==> config.mk <==
export PLATFORM = ihp-sg13g2
export DESIGN_NAME = demux_1_8_rr_scheduler_flat
export DESIGN_NICKNAME = d
export VERILOG_FILES = /design/src/rtl/demux_1_8_rr_scheduler_if.sv /design/src/rtl/demux_1_8_rr_scheduler.sv /design/src/flat_wrapper.sv
export SDC_FILE = /design/constraint.sdc
export NUM_CORES = 1
export LEC_CHECK = 0
export BUFFER_PORTS_ARGS = -buffer_cell sg13g2_buf_4
export CAP_MARGIN = 20
export CORE_MARGIN = 20
export CORE_UTILIZATION = 55
export CTS_CLUSTER_SIZE = 4
export DETAILED_ROUTE_END_ITERATION = 16
export PLACE_DENSITY = 0.8
export SETUP_SLACK_MARGIN = 0.02
export SYNTH_ARGS = -nofsm -noshare
export SYNTH_HDL_FRONTEND = slang
export SYNTH_SLANG_ARGS = --single-unit
==> constraint.sdc <==
create_clock -name i_clk -period 2.5 [get_ports i_clk]
set_clock_uncertainty 0.1 [all_clocks]
set_input_delay 0.375 -clock i_clk [delete_from_list [all_inputs] [get_ports i_clk]]
set_output_delay 0.375 -clock i_clk [all_outputs]
set_load 0.01 [all_outputs]
==> src/rtl/demux_1_8_rr_scheduler_if.sv <==
// Signal bundle between the round-robin scheduler, its upstream source and the 1-to-8 demux.
// The scheduler takes the slave modport; the upstream/destination side takes the master modport.
interface demux_1_8_rr_scheduler_if #(
    parameter int DATA_W = 8
);
    logic              i_valid;
    logic              o_ready;
    logic [DATA_W-1:0] i_data;
    logic [7:0]        i_dest_en;
    logic [7:0]        i_dest_ready;
    logic              o_a;
    logic [7:0]        o_sel_code;
    logic [DATA_W-1:0] o_data;
    logic [2:0]        o_cur_dest;
    logic              o_skip;

    modport slave (
        input  i_valid, i_data, i_dest_en, i_dest_ready,
        output o_ready, o_a, o_sel_code, o_data, o_cur_dest, o_skip
    );

    modport master (
        output i_valid, i_data, i_dest_en, i_dest_ready,
        input  o_ready, o_a, o_sel_code, o_data, o_cur_dest, o_skip
    );
endinterface

==> src/rtl/demux_1_8_rr_scheduler.sv <==
// Round-robin scheduler for a 1-to-8 demux: buffers one upstream word and offers it to the
// next enabled destination after the last one served, skipping a destination that stalls too long.
module demux_1_8_rr_scheduler #(
    parameter int DATA_W  = 8,
    parameter int TIMEOUT = 15
) (
    input  logic                    i_clk,
    input  logic                    i_rst,
    demux_1_8_rr_scheduler_if.slave bus
);
    localparam int TW = (TIMEOUT > 0) ? $clog2(TIMEOUT + 1) : 1;
    localparam logic [TW-1:0] TIMER_LAST = TW'((TIMEOUT > 0) ? TIMEOUT - 1 : 0);
    localparam logic [TW-1:0] TIMER_MAX  = {TW{1'b1}};

    typedef enum logic [1:0] {IDLE, ARB, SEND} state_t;

    state_t            state_q, state_d;
    logic [2:0]        ptr_q, ptr_d;
    logic [TW-1:0]     timer_q, timer_d;
    logic              ready_q, ready_d;
    logic              a_q, a_d;
    logic [7:0]        sel_q, sel_d;
    logic [DATA_W-1:0] data_q, data_d;
    logic [2:0]        cur_q, cur_d;
    logic              skip_q, skip_d;

    logic       accept;
    logic       curEn;
    logic       curRdy;
    logic       timeoutHit;
    logic       pickValid;
    logic [2:0] pickIdx;

    assign accept     = (state_q == IDLE) && ready_q && bus.i_valid;
    assign curEn      = bus.i_dest_en[cur_q];
    assign curRdy     = bus.i_dest_ready[cur_q];
    assign timeoutHit = (TIMEOUT != 0) && (timer_q == TIMER_LAST);

    // Scan ptr+1 .. ptr+8 (the last step lands back on ptr, so a lone destination is re-picked).
    always_comb begin
        pickValid = 1'b0;
        pickIdx   = 3'd0;
        for (int i = 1; i <= 8; i++) begin
            if (!pickValid && bus.i_dest_en[3'(ptr_q + 3'(i))]) begin
                pickValid = 1'b1;
                pickIdx   = 3'(ptr_q + 3'(i));
            end
        end
    end

    always_ff @(posedge i_clk) begin
        if (i_rst) begin
            state_q <= IDLE;
            ptr_q   <= 3'd7;
            timer_q <= '0;
            ready_q <= 1'b0;
            a_q     <= 1'b0;
            sel_q   <= 8'h00;
            data_q  <= '0;
            cur_q   <= 3'd0;
            skip_q  <= 1'b0;
        end else begin
            state_q <= state_d;
            ptr_q   <= ptr_d;
            timer_q <= timer_d;
            ready_q <= ready_d;
            a_q     <= a_d;
            sel_q   <= sel_d;
            data_q  <= data_d;
            cur_q   <= cur_d;
            skip_q  <= skip_d;
        end
    end

    always_comb begin
        state_d = state_q;
        case (state_q)
            IDLE: if (accept) state_d = ARB;
            ARB:  if (pickValid) state_d = SEND;
            SEND: begin
                if (!curEn)          state_d = ARB;
                else if (curRdy)     state_d = IDLE;
                else if (timeoutHit) state_d = ARB;
            end
            default: state_d = IDLE;
        endcase
    end

    // Priority in SEND: disabled destination, then completion, then timeout, then keep waiting.
    always_comb begin
        ptr_d   = ptr_q;
        timer_d = timer_q;
        a_d     = a_q;
        sel_d   = sel_q;
        data_d  = data_q;
        cur_d   = cur_q;
        skip_d  = 1'b0;
        ready_d = (state_d == IDLE);
        case (state_q)
            IDLE: begin
                if (accept) data_d = bus.i_data;
            end
            ARB: begin
                if (pickValid) begin
                    cur_d   = pickIdx;
                    sel_d   = 8'h01 << pickIdx;
                    a_d     = 1'b1;
                    timer_d = '0;
                end else begin
                    a_d   = 1'b0;
                    sel_d = 8'h00;
                end
            end
            SEND: begin
                if (!curEn) begin
                    a_d   = 1'b0;
                    sel_d = 8'h00;
                end else if (curRdy) begin
                    ptr_d = cur_q;
                    a_d   = 1'b0;
                    sel_d = 8'h00;
                end else if (timeoutHit) begin
                    skip_d = 1'b1;
                    ptr_d  = cur_q;
                    a_d    = 1'b0;
                    sel_d  = 8'h00;
                end else if (timer_q != TIMER_MAX) begin
                    timer_d = timer_q + 1'b1;
                end
            end
            default: ;
        endcase
    end

    assign bus.o_ready    = ready_q;
    assign bus.o_a        = a_q;
    assign bus.o_sel_code = sel_q;
    assign bus.o_data     = data_q;
    assign bus.o_cur_dest = cur_q;
    assign bus.o_skip     = skip_q;
endmodule

==> src/flat_wrapper.sv <==
// flat-port wrapper written by rule: the top's interface ports become plain ports
module demux_1_8_rr_scheduler_flat 
#(
    parameter int DATA_W  = 8,
    parameter int TIMEOUT = 15
)
  (i_clk, i_rst, bus_i_valid, bus_i_data, bus_i_dest_en, bus_i_dest_ready, bus_o_ready, bus_o_a, bus_o_sel_code, bus_o_data, bus_o_cur_dest, bus_o_skip);
  demux_1_8_rr_scheduler_if #(.DATA_W(DATA_W)) bus_i ();
  input  logic i_clk;
  input  logic i_rst;
  input wire logic [$bits(bus_i.i_valid)-1:0] bus_i_valid;
  input wire logic [$bits(bus_i.i_data)-1:0] bus_i_data;
  input wire logic [$bits(bus_i.i_dest_en)-1:0] bus_i_dest_en;
  input wire logic [$bits(bus_i.i_dest_ready)-1:0] bus_i_dest_ready;
  output wire logic [$bits(bus_i.o_ready)-1:0] bus_o_ready;
  output wire logic [$bits(bus_i.o_a)-1:0] bus_o_a;
  output wire logic [$bits(bus_i.o_sel_code)-1:0] bus_o_sel_code;
  output wire logic [$bits(bus_i.o_data)-1:0] bus_o_data;
  output wire logic [$bits(bus_i.o_cur_dest)-1:0] bus_o_cur_dest;
  output wire logic [$bits(bus_i.o_skip)-1:0] bus_o_skip;
  assign bus_i.i_valid = bus_i_valid;
  assign bus_i.i_data = bus_i_data;
  assign bus_i.i_dest_en = bus_i_dest_en;
  assign bus_i.i_dest_ready = bus_i_dest_ready;
  assign bus_o_ready = bus_i.o_ready;
  assign bus_o_a = bus_i.o_a;
  assign bus_o_sel_code = bus_i.o_sel_code;
  assign bus_o_data = bus_i.o_data;
  assign bus_o_cur_dest = bus_i.o_cur_dest;
  assign bus_o_skip = bus_i.o_skip;
  demux_1_8_rr_scheduler #(.DATA_W(DATA_W), .TIMEOUT(TIMEOUT)) u_core (.i_clk(i_clk), .i_rst(i_rst), .bus(bus_i));
endmodule
Word level (Yosys, flattened, before mapping)
Cells that the tools add are included.
{ "word_totals": {"ff_bits": 31, "output_inout_bits": 22, "word_cells": 126} }
{ "op_classes": {"n_addsub": 8, "n_lt_le_gt_ge": 9, "eq_ne": 10, "n_shift": 1, "mux": 61, "n_bitwise": 2, "reduce_logical": 26} }
{ "op_table": {"columns": ["operator", "count"], "rows": [
  ["$lt 3x4->1 const B", 9],
  ["$mux 8", 4],
  ["$bmux 1 s3", 10],
  ["$mux 3", 10],
  ["$mux 1", 23],
  ["$mux 4", 5],
  ["$pmux 8 s2", 1],
  ["$add 3x3->3 const B", 4],
  ["$mux 2", 5],
  ["$logic_and 1x1->1", 9],
  ["$ne 4x4->1 const B", 2],
  ["$pmux 4 s2", 1],
  ["$shl 1x3->8 const A", 1],
  ["$logic_not 1->1", 7],
  ["$add 3x2->3 const B", 2],
  ["$ne 2x1->1 const B", 3],
  ["$pmux 2 s3", 1],
  ["$reduce_and 2->1", 3],
  ["$reduce_and 6->1", 1],
  ["$add 4x1->4 const B", 1],
  ["$eq 4x4->1 const B", 1],
  ["$logic_not 2->1", 2],
  ["$ne 2x2->1 const B", 2],
  ["$reduce_bool 2->1", 2],
  ["other kinds (7)", 8]
]} }

Depth between registers and ports, before layout
Gate-level depths: netlist of the first run.
{ "depth": {"word_depth": 28, "mapped_depth": 11} }

Least setup slack after synthesis of the first run
No wires, ideal clock.
{ "synth_timing": {"path_type": "input -> register", "start": "in bus_i_dest_en[0]", "end": "reg u_core.sel_q[3] (netlist: u_core.bus.o_sel_code[3])", "arrival_time_ps": 1706, "required_time_ps": 2271, "setup_slack_ps": 565, "path_stages": 10, "n_path_buf": 2, "cell_sequence": "buf_4 > mux4_1 > a21o_1 > a221oi_1 > buf_4 > nand3_1 > o21ai_1 > a21oi_1 > mux4_1 > o21ai_1"} }
{ "synth_via": {"elab_chain_len": 27} }
{ "synth_rtl": {"columns": ["element", "line_no", "rtl"], "rows": [
  ["start, declared", "flat_wrapper.sv:13", "input wire logic [$bits(bus_i.i_dest_en)-1:0] bus_i_dest_en;"],
  ["$bmux 1 s3", "demux_1_8_rr_scheduler.sv:44", "if (!pickValid && bus.i_dest_en[3'(ptr_q + 3'(i))]) begin"],
  ["$mux 1 (implied by the code)", "demux_1_8_rr_scheduler.sv:44", null],
  ["$mux 1", "demux_1_8_rr_scheduler.sv:44", null],
  ["$logic_not 1->1", "demux_1_8_rr_scheduler.sv:44", null],
  ["$logic_and 1x1->1", "demux_1_8_rr_scheduler.sv:44", null],
  ["$mux 1", "demux_1_8_rr_scheduler.sv:44", null],
  ["$logic_not 1->1", "demux_1_8_rr_scheduler.sv:44", null],
  ["$logic_and 1x1->1", "demux_1_8_rr_scheduler.sv:44", null],
  ["[11 not listed]", null, null],
  ["$logic_and 1x1->1", "demux_1_8_rr_scheduler.sv:44", null],
  ["$mux 1", "demux_1_8_rr_scheduler.sv:44", null],
  ["$logic_not 1->1", "demux_1_8_rr_scheduler.sv:44", null],
  ["$logic_and 1x1->1", "demux_1_8_rr_scheduler.sv:44", null],
  ["$mux 3", "demux_1_8_rr_scheduler.sv:44", null],
  ["$shl 1x3->8", "demux_1_8_rr_scheduler.sv:106", "sel_d = 8'h01 << pickIdx;"],
  ["$mux 8", "demux_1_8_rr_scheduler.sv:104", "if (pickValid) begin"],
  ["$pmux 8 s2", "demux_1_8_rr_scheduler.sv:99", "case (state_q)"],
  ["end signal, assigned", "demux_1_8_rr_scheduler.sv:68", "sel_q <= sel_d;"],
  ["end, declared", "demux_1_8_rr_scheduler.sv:22", "logic [7:0] sel_q, sel_d;"]
]} }
Parallel ways exist; a longest one is shown, timed or not. The select of a mux whose other input is x is not followed.
A chain may end at the register's enable or synchronous reset.

Final worst setup path of the first run
{ "layout_timing": {"start": "reg u_core.ptr_q[0]", "end": "reg u_core.sel_q[6] (netlist: u_core.bus.o_sel_code[6])"} }
{ "layout_via": {"elab_chain_len": 28} }
{ "layout_rtl": {"columns": ["element", "line_no", "rtl"], "rows": [
  ["start, declared", "demux_1_8_rr_scheduler.sv:18", "logic [2:0] ptr_q, ptr_d;"],
  ["start signal, assigned", "demux_1_8_rr_scheduler.sv:64", "ptr_q <= ptr_d;"],
  ["$add 3x1->3", "demux_1_8_rr_scheduler.sv:44, demux_1_8_rr_scheduler.sv:46", null],
  ["$bmux 1 s3", "demux_1_8_rr_scheduler.sv:44", null],
  ["$mux 1 (implied by the code)", "demux_1_8_rr_scheduler.sv:44", null],
  ["$mux 1", "demux_1_8_rr_scheduler.sv:44", null],
  ["$logic_not 1->1", "demux_1_8_rr_scheduler.sv:44", null],
  ["$logic_and 1x1->1", "demux_1_8_rr_scheduler.sv:44", null],
  ["$mux 1", "demux_1_8_rr_scheduler.sv:44", null],
  ["$logic_not 1->1", "demux_1_8_rr_scheduler.sv:44", null],
  ["[12 not listed]", null, null],
  ["$logic_and 1x1->1", "demux_1_8_rr_scheduler.sv:44", null],
  ["$mux 1", "demux_1_8_rr_scheduler.sv:44", null],
  ["$logic_not 1->1", "demux_1_8_rr_scheduler.sv:44", null],
  ["$logic_and 1x1->1", "demux_1_8_rr_scheduler.sv:44", null],
  ["$mux 3", "demux_1_8_rr_scheduler.sv:44", null],
  ["$shl 1x3->8", "demux_1_8_rr_scheduler.sv:106", null],
  ["$mux 8 *", "demux_1_8_rr_scheduler.sv:104", null],
  ["$pmux 8 s2 *", "demux_1_8_rr_scheduler.sv:99", null]
]} }
Every way passes the cells marked *; elsewhere a longest branch is shown, timed or not. The select of a mux whose other input is x is not followed.

==> results of run 1 <==
worst max-delay path: cells and delay by family (launching register included):
kind	cells	cell delay, ps
compound gates	4	610
mux	2	600
buf+inv	2	420
flops	1	260
simple gates	1	130
worst paths after layout:
check / start / to / cells after the start
worst max-delay path: u_core.ptr_q[0]$_SDFFE_PP1P_ / u_core.bus.o_sel_code[6]$_SDFFE_PP0P_ / 9
worst min-delay path: u_core.bus.o_sel_code[5]$_SDFFE_PP0P_ / u_core.bus.o_sel_code[5]$_SDFFE_PP0P_ / 2
worst min register to register: u_core.bus.o_sel_code[5]$_SDFFE_PP0P_ / u_core.bus.o_sel_code[5]$_SDFFE_PP0P_ / 2
worst max register to register: u_core.ptr_q[0]$_SDFFE_PP1P_ / u_core.bus.o_sel_code[6]$_SDFFE_PP0P_ / 9
power by group through the flow:
stage | clock, mW | combinational, mW | sequential (mW)
6_report | 0.248 | 0.198 | 0.694
5_1_grt | 0.275 | 0.217 | 0.695
4_1_cts | 0.256 | 0.196 | 0.694
3_5_place_dp | 0 | 0.195 | 0.701
3_3_place_gp | 0 | 0.192 | 0.701
2_1_floorplan | 0 | 0.126 | 0.701
routing by layer:
metal	vias to the layer above	GRT usage	part of all wire
Metal5	-	0	0
Metal4	0	0.00349	0.048
Metal3	79	0.122	0.44
Metal2	1220	0.210	0.51
Metal1	1382	-	-
registers in the layout, indices dropped and copies added, names as in the netlist:
| register | flops |
|---|---|
| u_core.bus.o_a | 1 |
| u_core.bus.o_cur_dest | 3 |
| u_core.bus.o_data | 8 |
| u_core.bus.o_ready | 1 |
| u_core.bus.o_sel_code | 8 |
| u_core.bus.o_skip | 1 |
| u_core.ptr_q | 3 |
| u_core.state_q | 2 |
| u_core.timer_q | 4 |
layout by cell type, fill, tap and decap left out, drive strengths merged, types with 5 or more instances in the layout:
cell	count
nor2	25
a22oi	9
or2	5
and3	9
and4	6
tiehi	31
buf	86
dfrbpq	31
a21oi	28
mux2	15
inv	16
nand2	37
and2	11
a21o	9
nand3	17
nor2b	13
a221oi	10
mux4	13
o21ai	31
stage by stage:
stage	util	cell area, µm²	hold WS, ps
2_1_floorplan	-	5050	187
5_1_grt	0.692	5850	178
3_5_place_dp	0.676	5710	184
6_report	0.692	5850	193
3_3_place_gp	0.676	5710	178
4_1_cts	0.692	5850	186
cell families (layout without fill, tap and decap cells):
group	count (synthesis)	count (layout)	synth area share
flip-flops	31	31	0.315
AO/OA/AOI/OAI	87	87	0.186
other	1	31	0.00150
XOR/XNOR	3	3	0.00902
buffers and inverters	36	102	0.0673
AND/OR/NAND/NOR	141	141	0.263
multiplexers	28	28	0.159
final cells by class:
cell class / count / area share
clock inverter: 1 / 0.000931
timing repair buffer: 77 / 0.155
tie: 31 / 0.0385
inverter: 15 / 0.0140
sequential: 31 / 0.260
multi-input combinational: 259 / 0.509
clock buffer: 9 / 0.0223
==> results.toml, run 1 <==
[outcome]
status = "finished clean"

[synth]
synth_top_area_share = 0.315
synth_flop_cell = "dfrbpq_1"
synthesis.instances = 327
yosys_warnings = 1
avgSynthCellArea_um2 = 14.8
synthTopCellsByArea = "dfrbpq_1 31%, mux4_1 10%, o21ai_1 5.8%"
ys_ff_latch = 31
synth_most_common_cell = "nand2_1"
syn_area_mm2 = 0.00483
seq_area_frac_synth = 0.315
synth_area_leader_cell = "dfrbpq_1"
yosys.cell_types.count = 34
synth_common_cells = "37 x nand2_1, 31 x dfrbpq_1, 31 x o21ai_1"

[sta]
hold_viol = 0
relSlewSlack = 0.866
post-route-period-util = 0.902
setup_viol = 0
max_freq_mhz = 443
maxSlewViolCount = 0
tightest_slew_ps = 336
setup_ws_ps = 244
drv_fanout = 0
finalCriticalPeriod_ps = 2260
tns_ps = 0
rsz0062_at_grt = "no"

[global_routing]
antenna_found_initial = 0
grt_max_degree = 9
grt.total_usage = 0.0808
grt_pass1_vias = 2693
grt_first_pass_wirelength_um = 16400
grt_overflow = 0

[floorplanning]
die_w_um = 134
num_io_pins = 49
initial_core_util = 0.572
die-area_mm2 = 0.0179
die_h_um = 134
num_rows = 24
tapCellCount = 0
core_region_area_mm2 = 0.00845

[worst_setup_path]
end_kind = "register"
worstPathCellList = "buf_1 -> buf_1 -> mux4_1 -> a21oi_2 -> nand3_1 -> o21ai_1 -> a21oi_1 -> mux4_1 -> o21ai_1"
reg2reg_slack_ps = 240
cpPeakStageDelay_ps = 320
crit_path_top_delay_cell = "mux4_1"
cp.required_ps = 2480
critPathLaunchType = "register"
worstPathArrival_ps = 2240
critPathMaxFanout = 8
setup.worst_path.class = "register to register"

[clocking]
numCtsBuffers = 9
cts.path.max_buffers = 2
cts_root_buffer = "buf_4"
clkTransAtPathRegs_ps = 40
postCtsSetupRepairBufs = 0
insertion_delay_ps = 220
h-tree-depth = 3
cts_sinks = 31
tritoncts = "done"
cts-hold-fix-buffers = 0
cts_resized = 0

[route]
wl_um = 10200
vias = 2681
drt_iter0_drc = 184
via_per_inst = 6.34
metal3_wirelength_um = 4480
dr.pass1.iters = 4
ant_nets = 0
metal2Wirelength_um = 5230
wl_per_cell_um = 24.1
drc_errors = 0
metal4WireLength_um = 489

[power]
power_mw = 1.14
p_clk_frac = 0.217
p_seq_frac = 0.609
p_int_uw = 911
p_per_area_mw_per_mm2 = 195
ir_worst_vdd_uv = 1900
switching_share = 0.200
power_switching_uw = 228
leakage_nw = 197
comb_power_share = 0.173

[placed_design]
dp.final_hpwl_um = 8270
place_ws_ps = 275
port_buffers = 48
gp_congestion = 0.532
placed_cells = 413

[cells_and_area]
multiInputGateArea_mm2 = 0.00298
layout-drive-gt1-share = 0.142
area_delta_synth_final_pct = 21.1
antenna_cells = 0
nFillCells = 427
stdcell_count = 423
nets = 451
register_area_mm2 = 0.00152

[job]
cap_violations = 0

[min_path]
min_path_type = "register to register"
(Power assumes the default switching activity.)
==> run 2, diff against run 1 <==
--- a/config.mk
+++ b/config.mk
@@ -7,6 +7,7 @@
 export LEC_CHECK = 0
 export BUFFER_PORTS_ARGS = -buffer_cell sg13g2_buf_4
 export CAP_MARGIN = 20
+export CORE_ASPECT_RATIO = 0.5
 export CORE_MARGIN = 20
 export CORE_UTILIZATION = 55
 export CTS_CLUSTER_SIZE = 4
==> results.toml, run 2 (synthesis results as in run 1) <==
[power]
leakage_nw = 171
p_per_area_mw_per_mm2 = 196
power_mw = 1.14
ir_worst_vdd_uv = 2490

[clocking]
insertion_delay_ps = 220
cts_sinks = 31
cts.path.max_buffers = 2
cts_resized = 0
clkTransAtPathRegs_ps = 40
tritoncts = "done"
h-tree-depth = 3
numCtsBuffers = 9
cts_root_buffer = "buf_4"
cts-hold-fix-buffers = 0
postCtsSetupRepairBufs = 0

[worst_setup_path]
cp.required_ps = 2490
cpPeakStageDelay_ps = 290
worstPathArrival_ps = 2320
r2r-start = "u_core.ptr_q[1]$_SDFFE_PP1P_"
r2r_end = "u_core.bus.o_sel_code[1]$_SDFFE_PP0P_"
crit_path_top_delay_cell = "a221oi_1"
r2r_cells = 10
setup.worst_path.class = "register to register"
end_kind = "register"
critPathLaunchType = "register"
critPathMaxFanout = 7
worstPathCellList = "buf_1 -> buf_1 -> and2_1 -> xnor2_1 -> a21oi_2 -> and4_1 -> a221oi_1 -> and2_1 -> nand3_1 -> o21ai_1"
reg2reg_slack_ps = 170

[placed_design]
place_area_mm2 = 0.00568
dp.final_hpwl_um = 8630
port_buffers = 48
gp_congestion = 0.484
place_ws_ps = 214

[cells_and_area]
layout-drive-gt1-share = 0.149
area_delta_synth_final_pct = 21.1
final_common_cell = "buf_4"
nets = 450
antenna_cells = 0
layout_common_cells = "57 x buf_4, 37 x nand2_1, 31 x o21ai_1, 31 x dfrbpq_1, 31 x tiehi"
design_area_mm2 = 0.00585

[min_path]
hold_depth = 2
min_path_type = "input pin to register"
hold_path_end = "u_core.state_q[1]$_SDFF_PP0_"
min_from = "i_rst"

[global_routing]
top_usage_layer = "Metal2"
grt_first_pass_wirelength_um = 16700
grt_max_degree = 9
grt.total_usage = 0.0798
antenna_found_initial = 0
grt_pass1_vias = 2660
grt.metal3_usage = 0.119
metal2_usage = 0.207
grt_overflow = 0
metal4_usage = 0.00460

[floorplanning]
tapCellCount = 0
die_w_um = 173
initial_core_util = 0.605
die-area_mm2 = 0.0183
die_h_um = 106
num_io_pins = 49
num_rows = 16
core_region_area_mm2 = 0.00798

[route]
vias = 2738
drt_iter0_drc = 244
metal3_wirelength_um = 4650
ant_nets = 0
wl_per_cell_um = 25.6
metal2Wirelength_um = 5460
metal4WireLength_um = 670
wl_um = 10800
dr.pass1.iters = 4
via_per_inst = 6.49
drc_errors = 0

[sta]
max_freq_mhz = 429
tightest_slew_ps = 338
maxSlewViolCount = 0
setup_viol = 0
finalCriticalPeriod_ps = 2330
rsz0062_at_grt = "no"
drv_fanout = 0
relSlewSlack = 0.865
setup_ws_ps = 171
hold_viol = 0
tns_ps = 0
post-route-period-util = 0.931

[outcome]
status = "finished clean"

[job]
cap_violations = 0
-- run 2: per-stage QoR --
step	hold WS, ps	cells	util
final	190	422	0.732
after CTS	186	419	0.729
after floorplan	187	357	-
after global routing	176	422	0.732
after global placement	176	409	0.712
after detailed placement	182	409	0.712
-- run 2: how the worst max path moves through the flow --
stage,endpoint,slack [ps],cells after the start,from
floorplan,u_core.bus.o_sel_code[3]$_SDFFE_PP0P_,570,10,bus_i_dest_en[0]
global placement,u_core.bus.o_sel_code[3]$_SDFFE_PP0P_,270,10,u_core.ptr_q[1]$_SDFFE_PP1P_
detailed placement,u_core.bus.o_sel_code[1]$_SDFFE_PP0P_,210,10,u_core.ptr_q[1]$_SDFFE_PP1P_
CTS,u_core.bus.o_sel_code[1]$_SDFFE_PP0P_,190,10,u_core.ptr_q[1]$_SDFFE_PP1P_
global route,u_core.bus.o_sel_code[3]$_SDFFE_PP0P_,30,10,u_core.ptr_q[1]$_SDFFE_PP1P_
finish,u_core.bus.o_sel_code[1]$_SDFFE_PP0P_,170,10,u_core.ptr_q[1]$_SDFFE_PP1P_
-- run 2: critical path, delay by kind of cell (launching register included) --
family / cells / cell delay [ps]
AND/OR/NAND/NOR: 4 / 620
flip-flops: 1 / 280
XOR/XNOR: 1 / 200
buffers and inverters: 2 / 420
AO/OA/AOI/OAI: 3 / 570
-- run 2: cell type report --
class	count	area, µm²
sequential	31	1520
clock inverter	1	5.44
multi-input combinational	259	2980
inverter	15	81.6
timing repair buffer	76	907
clock buffer	9	131
tie	31	225
fill	365	2140
-- run 2: routing by layer --
metal   vias to the layer above  share of wire
Metal1                     1385              -
Metal4                        0          0.062
Metal3                      117           0.43
Metal5                        -              0
Metal2                     1236           0.51
-- run 2: where the power goes --
group,total [mW],switching [mW],internal [mW]
logic,0.202,0.108,0.0943
registers,0.695,0.00998,0.685
clock network,0.247,0.115,0.132
==> run 3, diff against run 2 <==
--- a/config.mk
+++ b/config.mk
@@ -5,14 +5,14 @@
 export SDC_FILE = /design/constraint.sdc
 export NUM_CORES = 1
 export LEC_CHECK = 0
+export ABC_AREA = 1
 export BUFFER_PORTS_ARGS = -buffer_cell sg13g2_buf_4
 export CAP_MARGIN = 20
-export CORE_ASPECT_RATIO = 0.5
 export CORE_MARGIN = 20
 export CORE_UTILIZATION = 55
 export CTS_CLUSTER_SIZE = 4
 export DETAILED_ROUTE_END_ITERATION = 16
-export PLACE_DENSITY = 0.8
+export PLACE_DENSITY = 0.82
 export SETUP_SLACK_MARGIN = 0.02
 export SYNTH_ARGS = -nofsm -noshare
 export SYNTH_HDL_FRONTEND = slang
==> constraint.sdc (replaced) <==
create_clock -name i_clk -period 2.8 [get_ports i_clk]
set_clock_uncertainty 0.1 [all_clocks]
set_input_delay 0.42 -clock i_clk [delete_from_list [all_inputs] [get_ports i_clk]]
set_output_delay 0.42 -clock i_clk [all_outputs]
set_load 0.01 [all_outputs]
==> results.toml, run 3 <==
[clocking]
cts.path.max_buffers = 2
cts_sinks = 31
cts-hold-fix-buffers = 0
h-tree-depth = 3
cts_resized = 0
tritoncts = "done"
insertion_delay_ps = 220
clkTransAtPathRegs_ps = 40
cts_root_buffer = "buf_4"
numCtsBuffers = 9
postCtsSetupRepairBufs = 0

[synth]
synth_common_cells = "85 x nand2_1, 48 x inv_1, 41 x a21oi_1"
yosys_warnings = 1
seq_area_frac_synth = 0.363
synth_xor_area_frac = 0.0104
synth_area_leader_cell = "dfrbpq_1"
synthTopCellsByArea = "dfrbpq_1 36%, nand2_1 15%, a21oi_1 8.9%"
synth_top_area_share = 0.363
synth_most_common_cell = "nand2_1"
avgSynthCellArea_um2 = 11.7
synth-compound-area-share = 0.148
synth_comb_area_leader = "simple AND/OR/NAND/NOR gates"
yosys.cell_types.count = 26
synth-simple-area-share = 0.382
syn_area_mm2 = 0.00418
synthesis.instances = 357
ys_ff_latch = 31
synth_mux_area_frac = 0
synth_flop_cell = "dfrbpq_1"

[worst_setup_path]
cp_top_family = "simple AND/OR/NAND/NOR gates"
setup.worst_path.class = "register to register"
crit_path_top_delay_cell = "xor2_1"
cp.required_ps = 2800
critPathMaxFanout = 8
cpPeakStageDelay_ps = 300
critPathLaunchType = "register"
path_buf_inv = 1
worstPathCellList = "buf_1 -> xor2_1 -> nand2_1 -> o21ai_1 -> nor2_1 -> nor2_1 -> nand3_1 -> nor2_2 -> nand4_1 -> nand2_2 -> nand2_1 -> nand2_2 -> nand3_1 -> a21oi_1"
worstPathArrival_ps = 2040
end_kind = "register"

[power]
ir_worst_vdd_uv = 4090
p_int_uw = 821
power_mw = 1.05
leakage_nw = 152
comb_power_share = 0.187
p_per_area_mw_per_mm2 = 201
switching_share = 0.216
p_clk_frac = 0.208
power_switching_uw = 227
p_seq_frac = 0.605

[route]
drc_errors = 0
wl_um = 8490
dr.pass1.iters = 4
drt_iter0_drc = 112
vias = 2409
wl_per_cell_um = 18.9
via_per_inst = 5.37
ant_nets = 0

[global_routing]
grt_max_degree = 9
grt_first_pass_wirelength_um = 14000
antenna_found_initial = 0
grt_overflow = 0
grt.total_usage = 0.0773
grt_pass1_vias = 2362

[floorplanning]
num_rows = 22
tapCellCount = 0
core_region_area_mm2 = 0.00722
die_w_um = 127
die-area_mm2 = 0.0162
initial_core_util = 0.579
die_h_um = 127
num_io_pins = 49

[min_path]
min_path_type = "register to register"

[placed_design]
place_ws_ps = 780
port_buffers = 48
gp_congestion = 0.502
placed_cells = 439
dp.final_hpwl_um = 7150
place_area_mm2 = 0.00508

[cells_and_area]
register_area_mm2 = 0.00152
layout_common_cells = "85 x nand2_1, 57 x buf_4, 49 x inv_1"
design_area_mm2 = 0.00522
nFillCells = 374
final_util = 0.722
final_common_cell = "nand2_1"
multiInputGateArea_mm2 = 0.00226
antenna_cells = 0
nets = 477
layout-drive-gt1-share = 0.176
stdcell_count = 449
area_delta_synth_final_pct = 24.8

[sta]
finalCriticalPeriod_ps = 2040
tns_ps = 0
setup_ws_ps = 756
maxSlewViolCount = 0
tightest_slew_ps = 282
rsz0062_at_grt = "no"
hold_viol = 0
post-route-period-util = 0.730
relSlewSlack = 0.887
setup_viol = 0
hold_slack_ps = 184
max_freq_mhz = 489
drv_fanout = 0

[job]
cap_violations = 0

[outcome]
status = "finished clean"
-- run 3: cell types whose count changed after synthesis, moves of 7 or more --
cell      delta
nor2b_1     -12
mux4_1      -13
mux2_1      -15
and3_1       -7
and2_1      -11
inv_1       +33
nor2_1      +13
a221oi_1    -10
o21ai_1      -7
a21oi_1     +14
nand2_1     +48
a22oi_1      -9
nand3_1     +18
a21o_1       -9
-- run 3: path summary, 6_finish.rpt --
check / slack (ps) / end / cells past startpoint / start
setup / recovery: 760 / u_core.bus.o_sel_code[7]$_SDFFE_PP0P_ / 14 / u_core.ptr_q[1]$_SDFFE_PP1P_
hold / removal: 180 / u_core.timer_q[3]$_SDFFE_PP0P_ / 2 / u_core.timer_q[3]$_SDFFE_PP0P_
setup reg to reg: 760 / u_core.bus.o_sel_code[7]$_SDFFE_PP0P_ / 14 / u_core.ptr_q[1]$_SDFFE_PP1P_
hold reg to reg: 180 / u_core.timer_q[3]$_SDFFE_PP0P_ / 2 / u_core.timer_q[3]$_SDFFE_PP0P_
-- run 3: power by group through the flow --
stage	logic, mW	registers, mW	clock network [mW]
6_report	0.196	0.634	0.218
5_1_grt	0.220	0.635	0.239
4_1_cts	0.196	0.634	0.223
3_5_place_dp	0.195	0.640	0
3_3_place_gp	0.190	0.639	0
2_1_floorplan	0.119	0.640	0
-- run 3: kinds of logic after synthesis --
family	count (synthesis)
and+or+nand+nor	194
DFF	31
buffers and inverters	61
AOI/OAI and AO/OA	67
other	1
xor gates and xnor gates	3
-- run 3: routing by layer --
metal   GRT usage  vias up  wire (µm)
Metal5          0        -          0
Metal4          0        0        268
Metal2      0.227     1031       5090
Metal3     0.0988       58       3130
Metal1          -     1320          -
-- run 3: worst register-to-register path: stages, from the launching register on --
cell and delay (ps):
dfrbpq_1 180, buf_1 170, xor2_1 300, nand2_1 130
o21ai_1 80, nor2_1 80, nor2_1 80, nand3_1 110
nor2_2 90, nand4_1 190, nand2_2 80, nand2_1 80
nand2_2 70, nand3_1 90, a21oi_1 80
-- run 3: layout make-up --
class                   count  area share
flip-flops and latches     31       0.291
repair buffers             62       0.153
multi-input cells         264       0.433
clock inverters             1     0.00104
clock buffers               9      0.0250
inverters                  51      0.0542
tie cells                  31      0.0431
